### config.mk
export PLATFORM = ihp-sg13g2
export DESIGN_NAME = address_generator
export DESIGN_NICKNAME = d
export VERILOG_FILES = /design/src/rtl/address_generator.sv
export SDC_FILE = /design/constraint.sdc
export NUM_CORES = 1
export LEC_CHECK = 0
export ABC_AREA = 1
export BUFFER_PORTS_ARGS = -buffer_cell sg13g2_buf_2
export CAP_MARGIN = 5
export CORE_MARGIN = 24
export CORE_UTILIZATION = 50
export DETAILED_ROUTE_END_ITERATION = 8
export PLACE_DENSITY = 0.77
export REMOVE_ABC_BUFFERS = 1
export SETUP_SLACK_MARGIN = 0.4
export SYNTH_ARGS = -nofsm -noshare
export SYNTH_HDL_FRONTEND = slang
export SYNTH_SLANG_ARGS = --single-unit
### constraint.sdc
create_clock -name clk_i -period 1.9 [get_ports clk_i]
set_input_delay 0.19 -clock clk_i [delete_from_list [all_inputs] [get_ports clk_i]]
set_output_delay 0.19 -clock clk_i [all_outputs]
set_load 0.05 [all_outputs]
### src/rtl/address_generator.sv
// rtl/address_generator.sv - burst address generator producing paired source/destination address streams
module address_generator #(
    parameter int ADDR_WIDTH = 16,
    parameter int BURST_LEN  = 4,
    parameter int ADDR_STEP  = 1
) (
    input  logic                  clk_i,
    input  logic                  rst_i,
    input  logic                  start_i,
    input  logic [ADDR_WIDTH-1:0] src_address_in_i,
    input  logic [ADDR_WIDTH-1:0] dst_address_in_i,
    output logic [ADDR_WIDTH-1:0] src_address_out_o,
    output logic [ADDR_WIDTH-1:0] dst_address_out_o,
    output logic                  addr_valid_o,
    output logic                  busy_o,
    output logic                  done_o
);

    localparam int CNT_W = (BURST_LEN > 1) ? $clog2(BURST_LEN) : 1;

    localparam logic [1:0] S_IDLE = 2'd0;
    localparam logic [1:0] S_GEN  = 2'd1;
    localparam logic [1:0] S_DONE = 2'd2;

    localparam logic [CNT_W-1:0]      LAST_BEAT = CNT_W'(BURST_LEN - 1);
    localparam logic [ADDR_WIDTH-1:0] STEP      = ADDR_WIDTH'(ADDR_STEP);

    logic [1:0]            r_state;
    logic [CNT_W-1:0]      r_cnt;
    logic [ADDR_WIDTH-1:0] r_src;
    logic [ADDR_WIDTH-1:0] r_dst;
    logic                  r_valid;
    logic                  r_done;

    // Addresses are only loaded in IDLE and otherwise advance or hold, so they
    // keep the final beat value once the burst completes.
    always_ff @(posedge clk_i) begin
        if (rst_i) begin
            r_state <= S_IDLE;
            r_cnt   <= '0;
            r_src   <= '0;
            r_dst   <= '0;
            r_valid <= 1'b0;
            r_done  <= 1'b0;
        end else begin
            case (r_state)
                S_IDLE: begin
                    r_done <= 1'b0;
                    if (start_i) begin
                        r_state <= S_GEN;
                        r_src   <= src_address_in_i;
                        r_dst   <= dst_address_in_i;
                        r_valid <= 1'b1;
                        r_cnt   <= '0;
                    end
                end
                S_GEN: begin
                    if (r_cnt == LAST_BEAT) begin
                        r_state <= S_DONE;
                        r_valid <= 1'b0;
                        r_done  <= 1'b1;
                    end else begin
                        r_src <= r_src + STEP;
                        r_dst <= r_dst + STEP;
                        r_cnt <= r_cnt + CNT_W'(1);
                    end
                end
                S_DONE: begin
                    r_state <= S_IDLE;
                    r_done  <= 1'b0;
                end
                default: begin
                    r_state <= S_IDLE;
                    r_valid <= 1'b0;
                    r_done  <= 1'b0;
                end
            endcase
        end
    end

    assign src_address_out_o = r_src;
    assign dst_address_out_o = r_dst;
    assign addr_valid_o      = r_valid;
    assign done_o            = r_done;
    assign busy_o            = (r_state != S_IDLE);

endmodule

==> results of run 1 <==
-- metrics by stage --
| stage | instance area (µm²) | setup WS (ps) | std cells |
|---|---|---|---|
| detailed placement | 5010 | 251 | 398 |
| global route | 5420 | 304 | 439 |
| floorplan | 4230 | -464 | 307 |
| CTS | 5210 | 401 | 416 |
| global placement | 5010 | 329 | 398 |
| finish | 5420 | 389 | 439 |
-- logic make-up (layout without fill, tap and decap cells) --
logic type | Yosys count | after routing
compound gates | 95 | 95
xor+xnor | 9 | 9
buf+inv | 52 | 169
flops | 38 | 38
other cells | 1 | 38
simple gates | 90 | 90
-- placed cells by master (no fill, tap or decap) --
master / count
dfrbpq_1: 32
o21ai_1: 28
a221oi_1: 5
inv_2: 3
nand3_1: 17
a22oi_1: 6
buf_2: 72
nor2_2: 2
nor2_1: 4
xor2_1: 6
nor3_2: 6
nand2b_1: 7
inv_1: 36
nand2_2: 4
nor3_1: 3
a21o_1: 16
buf_1: 49
nand2_1: 38
tiehi: 38
dfrbpq_2: 6
nand4_1: 4
xnor2_1: 3
a21oi_1: 36
nor2b_1: 5
a21oi_2: 4
buf_4: 9
-- registers in the layout, indices dropped and copies added (netlist names) --
name	flops
done_o	1
r_state	2
addr_valid_o	1
r_cnt	2
dst_address_out_o	16
src_address_out_o	16
-- final cells by class --
class                      count  area (µm²)
clock buffer                   9         131
clock inverter                 2        10.9
fill                         406        2430
inverter                      37         207
multi-input combinational    194        1910
sequential                    38        1870
tie                           38         276
timing repair buffer         121        1010
-- per-layer routing --
metal   wire, µm  vias up
Metal1         -     1258
Metal2      5190     1069
Metal3      4120       83
Metal4       569        0
Metal5         0        -
-- repair_timing --
item,in CTS,in global routing
pin swaps,7,14
setup buffers,7,23
hold buffers,0,0
endpoints found under the setup margin,13,24
resized for setup,2,15
-- final timing paths --
kind                        startpoint                   end  slack, ps  cells after the start
setup / recovery  dst_address_out_o[1]  dst_address_out_o[1]        390                     17
hold / removal                   rst_i  dst_address_out_o[0]        150                      2
setup reg to reg  dst_address_out_o[1]  dst_address_out_o[1]        390                     17
hold reg to reg           addr_valid_o          addr_valid_o        310                      2
-- where the power goes --
| part | total (mW) | switching, mW | internal (mW) |
|---|---|---|---|
| clock network | 0.366 | 0.189 | 0.177 |
| registers | 1.23 | 0.0456 | 1.18 |
| logic | 0.448 | 0.299 | 0.149 |
| total | 2.04 | 0.534 | 1.51 |
-- worst max-delay path: stages (launching register included) --
cell and delay, ps:
dfrbpq_2 210, buf_1 80, buf_1 60, buf_1 70
buf_1 80, buf_1 70, buf_1 70, buf_1 60
buf_1 80, buf_1 70, buf_1 60, buf_1 60
buf_1 60, buf_1 60, buf_1 70, buf_1 70
o21ai_1 70, a21oi_1 80
==> impl_results.md, run 1 <==
- Pwr per Cell Area: 377 nW/µm²
- Largest family of logic cells by synthesized area: compound AO/OA/AOI/OAI gates
- Gr ovfl total: 0
- Worst-margin pin slew: 333 ps
- Total track usage: 6.76%
- Leak Pwr: 176 nW
- Top post-synthesis cells by count: 40 x nand2_1, 38 x a21oi_1, 38 x dfrbpq_1, 36 x inv_1, 28 x o21ai_1
- Grt Metal2 use: a little under a fifth
- Tap cells: 0
- Worst EP arrival: roughly 1600 ps
- Routability Congestion: between 0.5 and 0.6
- Hold Fails Final Rpt: 0
- CP Launch Type: flop
- Post-synthesis simple-gate area fraction: about 19%
- Status: completed
- Pin count of the biggest net entering global routing: 9
- Top cells by area, synth: dfrbpq_1 45%, a21oi_1 8.4%, nand2_1 7.1%, o21ai_1 6.2%, a21o_1 5.0%
- Peak VDD IR: between 0.004 and 0.005 V
- Crit-path max FO: 4
- Final worst path period share: between 70% and 80%
- Number of remaining DRC errors: 0
- RSZ-0062 raised after global routing: yes
- Syn Inst Count: about 290
- Via count: between 2k and 2.5k
- Layout cell share with drive strength beyond 1: 24.1%
- Total chip power: between 2 and 2.5 mW
- Top-count cell post-synth: nand2_1
- Min-delay worst type: primary input to flop
- Die area: around 19000 µm²
- Starting density of the core: a little over half
- First-pass GRT wire length: between 10 and 15 mm
- Max Clk Rate: about 660 MHz
- Sink Count: 38
- Worst EP required: roughly 2000 ps
- CTS root buf: buf_4
- Port Buffer Count: 69
- Io pins: 70
- Hold slack: between 100 and 150 ps
- Post-DP HPWL: 7.49 mm
- # H-tree levels: 3
- Mux cell area share after synthesis: 0%
- Synth cell types: 25
- CTS tree: done
- Area leader, netlist: dfrbpq_1
- Final Core Density: a little under 70%
- DRT iter0 DRCs: around 220
- Fin crit period: approximately 1500 ps
- First-pass detailed-route iteration total: 4
- Final #Nets: ~470
- TNS Setup: 0 ps
- Worst-path clk slew: about 40 ps
- Final number of setup-violating endpoints: 0
- Wire length per cell: ~23 µm
- Post-synthesis sequential area ratio: 45.4%
- CTS Buffer Depth: 2
- Avg Cell Area, Syn: 14.4 µm²
- Netlist Area Pre-Place: 4100 µm²
- Gr busiest metal: Metal2
- Crit end category: flop
- Fin Clk Skew: around 3.1 ps
- Clock buffer count from CTS: 9
- Avg Vias per Cell: approximately 5.5
- Metal3 Resource Use GR: under 10%
- Total wire length: 9.88 mm
- Pins over their slew limit: 0
- Max-fanout violation count: 0
- Die X: roughly 140 µm
- Compound-cell area share of the yosys netlist: around a quarter
- Max Cap Viol: 0
- Clock Latency Late Sink: 230 ps
- Core ar.: between 7000 and 8000 µm²
- Rows: 23
- Antenna fix cells: 0
- Antenna-violating nets left: 0
- Area grow syn2layout: 32.1%
- Relative slew margins: ~87%
- Vias in the first global route: ~2.3k
- Initial antenna violation count: 0
- Crit path kind: flop to flop
- Xor/xnor share of the synthesized area: 3.19%
- Warnings from Yosys: 1
- Number of synthesized register bits: 38
- Yosys top cell area share: approximately 45%
- DIE HEIGHT: ~140 µm
- Top_reg_cell synth: dfrbpq_1
- Metal4 Resource Use GR: 0%
No activity file was read; power rests on OpenSTA's default activity.
==> run 2: changes to the inputs <==
- ABC_AREA: 1 -> 0
- CORE_UTILIZATION: 50 -> 49
- PLACE_DENSITY: 0.77 -> 0.78
- clock period: 1.9 -> 1.27 ns (I/O delays scaled with it)
==> run 2 against run 1 <==
Against the previous run:
- critical path depth down 11
- critical path type unchanged
- largest power group unchanged
- critical endpoint is now dst_address_out_o[14]
- global-route usage up 1.3 points
- final area up 33%
- clock-buffer cell count unchanged
- total power up 55%
- synthesized cell count up 11%
- flip-flop and latch count unchanged
==> impl_results.md, run 2 <==
- Storage element area: 1890 µm² (+0.68%)
- Crit path kind: flop to flop
- Post-synthesis sequential area ratio: 41.8% (-3.6 points)
- RSZ-0062 raised after global routing: yes
- Max Clk Rate: 811 MHz (+23%)
- Vias in the first global route: 2767 (+23%)
- Internal Dissipation: 2.37 mW (+57%)
- Worst path buffer plus inverter count: 1 (-14)
- Die area: 20500 µm² (+7.0%)
- Fin crit period: 1230 ps (-278 ps)
- Worst EP arrival: 1340 ps (-270 ps)
- Total wire length: 15.8 mm (+60%)
- RR Endpoint: dst_address_out_o[14]
- WP depth: 6 (-11)
- Worst-margin pin slew: 216 ps (-117 ps)
- Port Buffer Count: 69 (unchanged)
- DRT iter0 DRCs: 472 (+120%)
- Post-DP HPWL: 8.59 mm (+15%)
- Crit end category: flop
- CTS root buf: buf_4
- Max Cap Viol: 0 (unchanged)
- Final #Nets: 557 (+18%)
- Post-CTS Hold Fix Bufs: 0 (unchanged)
- Worst path top cell family by delay: simple AND/OR/NAND/NOR gates
- Worst-case reg-to-reg path depth: 6 (-11)
- Min-delay worst type: primary input to flop
- First-pass GRT wire length: 18.4 mm (+27%)
- First-pass detailed-route iteration total: 5 (+1)
- Most frequent cells in the layout: 82 x buf_2, 56 x buf_1, 38 x tiehi
- Status: completed
- Clock buffer count from CTS: 9 (unchanged)
- # fillers: 289 (-29%)
- Pin count of the biggest net entering global routing: 9 (unchanged)
- Avg Cell Area, Syn: 14.1 µm² (-2.1%)
- Top-count cell post-synth: dfrbpq_1
- Most common cell after layout, fill and taps aside: buf_2
- Flop2flop setup slack: 40 ps (-350 ps)
- Io pins: 70 (unchanged)
- Crit-path cells: nand4_1 -> nor4_2 -> buf_4 -> nand3_1 -> mux2_1 -> a21o_1
- CTS tree: done
- Clock power frac: 17.9% (about the same)
- Area grow syn2layout: 61.4%
- Max-fanout violation count: 0 (unchanged)
- Antenna fix cells: 0 (unchanged)
- Routability Congestion: 0.492 (-5.1%)
- Yosys top cell area share: 41.8% (-3.6 points)
- Peak VDD IR: 0.0112 V (+140%)
- Worst EP required: 1380 ps (-620 ps)
- # H-tree levels: 3 (unchanged)
- Final number of setup-violating endpoints: 0 (unchanged)
- Starting density of the core: 51.6% (-0.65 points)
- Initial antenna violation count: 0 (unchanged)
- Rows: 24 (+4.3%)
- FF-to-FF Start: dst_address_out_o[0]
- Total track usage: 8.06% (+1.3 points)
- Wire length per cell: 30.3 µm (+35%)
- Number of remaining DRC errors: 0 (unchanged)
- Antenna-violating nets left: 0 (unchanged)
- Fin Clk Skew: 8.78 ps (+5.66 ps)
- Top post-synthesis cells by count: 38 x dfrbpq_1, 34 x nor2_1, 33 x o21ai_1, 32 x nand2_1, 27 x a21oi_1
- Pwr per Cell Area: 441 nW/µm² (+17%)
- Gr ovfl total: 0 (unchanged)
- Setup WS post-layout: 37.2 ps (-352 ps)
- Sequential share of power: 56.0% (-4.1 points)
- Core ar.: 8620 µm² (+9.9%)
- Netlist Area Pre-Place: 4450 µm² (+8.5%)
- Crit-path max FO: 4 (unchanged)
- Layout cell share with drive strength beyond 1: 35.1% (+11 points)
- CTS Buffer Depth: 2 (unchanged)
- Sink Count: 38 (unchanged)
- Setup crit start: dst_address_out_o[0]
- Top cells by area, synth: dfrbpq_1 42%, o21ai_1 6.7%, nor2_1 5.5%, a21oi_1 5.5%, nand2_1 5.2%
- Critical path destination: dst_address_out_o[14]
- Warnings from Yosys: 1 (unchanged)
- DIE HEIGHT: 143 µm (+3.4%)
- Area of the multi-input gates: 2540 µm² (+33%)
- Final worst path period share: 97.1% (+18 points)
- Synth cell types: 29 (+16%)
- Syn Inst Count: 316 (+11%)
- Number of synthesized register bits: 38 (unchanged)
- Crit path largest cell delay: 200 ps (about the same)
- Tap cells: 0 (unchanged)
- Hold Fails Final Rpt: 0 (unchanged)
- Clock Latency Late Sink: 230 ps (about the same)
- CP Launch Type: flop
- Setup WS pre-CTS: 76.8 ps (-174 ps)
- Area leader, netlist: dfrbpq_1
- Total chip power: 3.17 mW (+55%)
- Relative slew margins: 91.4% (+4.7 points)
- Via count: 3430 (+42%)
- Worst path slowest cell: dfrbpq_2
- Psw: 804 µW (+51%)
- Comb power frac: 26.1% (+4.2 points)
- Leak Pwr: 167 nW (-5.2%)
- Pins over their slew limit: 0 (unchanged)
- Sw Ratio: 25.4% (-0.79 points)
- Avg Vias per Cell: 6.57 (+20%)
- Die X: 143 µm (+3.4%)
- Worst-path clk slew: 50 ps (about the same)
- Top_reg_cell synth: dfrbpq_1
==> run 2: cell count changes in the layout (fill, tap and decap cells not counted), sizes merged, moves of 6 or more <==
cell,delta
inv,-29
and2,+9
nor2,+28
nor3,+7
nand3b,+7
a22oi,+8
mux2,+8
xor2,-6
buf,+60
a21oi,-13
nand2,-10
nand3,+6
==> run 2: layout make-up <==
type | count | share of cell area [%]
multi-input cells | 246 | 35.4
inverters | 8 | 0.783
repair buffers | 181 | 31.8
clock inverters | 2 | 0.152
clock buffers | 9 | 1.82
tie cells | 38 | 3.84
flip-flops and latches | 38 | 26.2
==> run 2: stage by stage <==
stage	hold slack (ps)	instance area, µm²	instances	setup TNS (ps)	util, %
CTS	71.2	6450	490	0	74.8
global route	51.0	7190	522	-71.1	83.3
global placement	301	5550	450	0	64.4
floorplan	180	4540	330	-22460	-
detailed placement	313	5550	450	0	64.4
finish	74.7	7190	522	0	83.3
==> run 2: worst min-delay path by stage <==
stage                    startpoint                    to  slack (ps)  depth (start not counted)
2_1_floorplan                 rst_i  dst_address_out_o[0]         180                          1
3_3_place_gp   dst_address_out_o[8]  dst_address_out_o[8]         300                          2
3_5_place_dp    src_address_in_i[0]  src_address_out_o[0]         310                          3
4_1_cts         src_address_in_i[0]  src_address_out_o[0]          70                          3
5_1_grt         dst_address_in_i[0]  dst_address_out_o[0]          50                          3
6_report        dst_address_in_i[0]  dst_address_out_o[0]          70                          3
==> run 2: logic make-up (layout without fill, tap and decap cells) <==
group                  Yosys count  after routing  synth area share (%)
buffers and inverters           31            200                  4.93
AO/OA/AOI/OAI                   87             87                  19.4
multiplexers                     8              8                  3.30
other                            1             38                 0.163
AND/OR/NAND/NOR                151            151                  30.3
flip-flops                      38             38                  41.8
==> run 2: metal layers <==
metal	global-route usage (%)	wire, µm	share of wire [%]
Metal5	0	75	0.47
Metal3	11.6	6190	39
Metal2	21.9	7820	49
Metal4	0	1740	11
==> run 2: power by group through the flow <==
stage	Sequential, mW	Combinational, mW	Clock, mW
after floorplan	1.91	0.197	0
after global placement	1.78	0.516	0
after detailed placement	1.79	0.526	0
after CTS	1.77	0.655	0.556
after global routing	1.78	0.873	0.630
final	1.78	0.826	0.568
==> run 2: timing repair <==
action	in CTS	in global routing
gates cloned	0	0
setup endpoints to repair	38	47
setup buffers	29	32
pin swaps	43	53
gates resized for setup	87	70
==> run 2: worst reg2reg max path: stages, from the launching register on <==
cell and delay (ps):
dfrbpq_2 200, nand4_1 190, nor4_2 170, buf_4 140
nand3_1 110, mux2_1 180, a21o_1 120
==> run 3: changes to the inputs <==
- CORE_MARGIN: 24 -> 20
- RECOVER_POWER: not set -> 50
==> run 3 against run 2 <==
Against the previous run:
- sequential share of layout area rose by 3.0 points
- critical endpoint is now dst_address_out_o[15]
- largest cell class unchanged
- combinational power fell by 23%
- non-clock buffer count fell by 19
- largest power group unchanged
- critical path type unchanged
==> impl_results.md, run 3 (synthesis results as in run 2) <==
- Status: completed
- Max Clk Rate: 878 MHz (+8.2%)
- Initial antenna violation count: 0 (unchanged)
- Clock Latency Late Sink: 230 ps (about the same)
- Rows: 24 (unchanged)
- Most frequent cells in the layout: 87 x buf_1, 50 x buf_2, 38 x tiehi
- Layout cell share with drive strength beyond 1: 23.3% (-12 points)
- Antenna-violating nets left: 0 (unchanged)
- CP most frequent cell: buf_2
- Die area: 18300 µm² (-11%)
- Fin crit period: 1140 ps (-93.5 ps)
- Total wire length: 11.9 mm (-25%)
- Die X: 135 µm (-5.6%)
- Pins over their slew limit: 0 (unchanged)
- Avg Vias per Cell: 5.78 (-12%)
- CP Launch Type: flop
- Hold Fails Final Rpt: 0 (unchanged)
- Area grow syn2layout: 44.8%
- Gr ovfl total: 0 (unchanged)
- CTS tree: done
- Final Core Density: 74.7% (-8.6 points)
- Inst Count DP: 453 (+0.67%)
- Most common cell after layout, fill and taps aside: buf_1
- Pwr per Cell Area: 458 nW/µm² (+3.9%)
- TNS Setup: 0 ps (unchanged)
- Wire length per cell: 23.6 µm (-22%)
- Final worst path period share: 89.7% (-7.4 points)
- Post-DP HPWL: 8.38 mm (-2.5%)
- Worst-path clk slew: 40 ps (about the same)
- Relative slew margins: 90.6% (-0.78 points)
- Peak VDD IR: 0.00627 V (-44%)
- Metal4 Routed Length: 724 µm (-58%)
- Fin Clk Skew: 5.73 ps (-3.05 ps)
- Worst path top cell family by delay: buffers and inverters
- Worst-margin pin slew: 235 ps (+19.6 ps)
- Io pins: 70 (unchanged)
- Number of remaining DRC errors: 0 (unchanged)
- Hold slack: 84.0 ps (+9.39 ps)
- Setup WS post-layout: 131 ps (+93.5 ps)
- First-pass GRT wire length: 17.0 mm (-8.1%)
- RSZ-0062 raised after global routing: yes
- Wire length on Metal3: 4.69 mm (-24%)
- Non-filler instance count after layout: 503 (-3.6%)
- Final Instance Area: 6440 µm² (-10%)
- CTS root buf: buf_4
- Pin count of the biggest net entering global routing: 9 (unchanged)
- Area after DPL: 5600 µm² (+0.95%)
- WL Metal2: 6.44 mm (-18%)
- Max-fanout violation count: 0 (unchanged)
- Worst path buffer plus inverter count: 3 (+2)
- Min-delay worst type: primary input to flop
- Crit path kind: flop to flop
- Leak Pwr: 177 nW (+6.0%)
- Routability Congestion: 0.522 (+6.1%)
- Vias in the first global route: 2714 (-1.9%)
- Port Buffer Count: 69 (unchanged)
- Crit path largest cell delay: 240 ps (+40 ps)
- First-pass detailed-route iteration total: 4 (-1)
- Final #Nets: 538 (-3.4%)
- Top Metal Used: Metal5
- Total chip power: 2.95 mW (-6.9%)
- Post-CTS Hold Fix Bufs: 0 (unchanged)
- Core ar.: 8620 µm² (unchanged)
- Antenna fix cells: 0 (unchanged)
- Worst EP required: 1390 ps (about the same)
- Setup WS pre-CTS: 26.9 ps (-49.9 ps)
- # H-tree levels: 3 (unchanged)
- Max Cap Viol: 0 (unchanged)
- CTS Buffer Depth: 2 (unchanged)
- Sink Count: 38 (unchanged)
- DRT iter0 DRCs: 304 (-36%)
- Clock buffer count from CTS: 9 (unchanged)
- Starting density of the core: 51.6% (unchanged)
- Via count: 2906 (-15%)
- Final number of setup-violating endpoints: 0 (unchanged)
- Crit end category: flop
- Crit-path max FO: 7 (+3)
- Worst path slowest cell: dfrbpq_1
- Worst EP arrival: 1250 ps (-90 ps)
- DIE HEIGHT: 135 µm (-5.6%)
- Crit-path cells: nand2b_1 -> buf_1 -> buf_2 -> buf_2 -> nand3_1 -> a21oi_1 -> a21o_1
- Tap cells: 0 (unchanged)
- Total track usage: 8.28% (+0.22 points)
-- run 3: changes by cell type in the layout (fill, tap and decap cells not counted), sizes merged --
cell  change
buf      -19
-- run 3: worst reg2reg max path, delay by kind of cell, from the launching register on --
kind / cells / stage delay [ps]
compound gates: 2 / 180
buf+inv: 3 / 350
flops: 1 / 240
simple gates: 2 / 240
-- run 3: worst paths after layout --
| kind | startpoint | to | slack [ps] | cells past startpoint |
|---|---|---|---|---|
| worst min register to register | dst_address_out_o[8] | dst_address_out_o[8] | 310 | 2 |
| worst max register to register | r_state[1] | dst_address_out_o[15] | 130 | 7 |
| worst max-delay path | r_state[1] | dst_address_out_o[15] | 130 | 7 |
| worst min-delay path | src_address_in_i[0] | src_address_out_o[0] | 80 | 3 |
-- run 3: power by group --
group	internal, mW	switching (mW)
sequential	1.72	0.0541
combinational	0.259	0.373
clock	0.264	0.278
total	2.25	0.706
-- run 3: cell type report --
type	instances	area [µm²]
fillers	411	2180
flip-flops and latches	38	1880
repair buffers	162	1650
inverters	8	43.5
tie cells	38	276
multi-input cells	246	2450
clock buffers	9	131
clock inverters	2	10.9
-- run 3: what timing repair did --
item,4_1_cts,5_1_grt
resized for setup,38,57
pin swaps,14,37
hold endpoints to repair,0,0
setup buffers,15,24
setup endpoints to repair,39,45
cloned,0,0
-- run 3: per-layer routing --
| metal | global-route usage, % | up-vias |
|---|---|---|
| Metal1 | - | 1485 |
| Metal2 | 22.5 | 1289 |
| Metal3 | 12.0 | 130 |
| Metal4 | 0 | 2 |
| Metal5 | 0 | - |
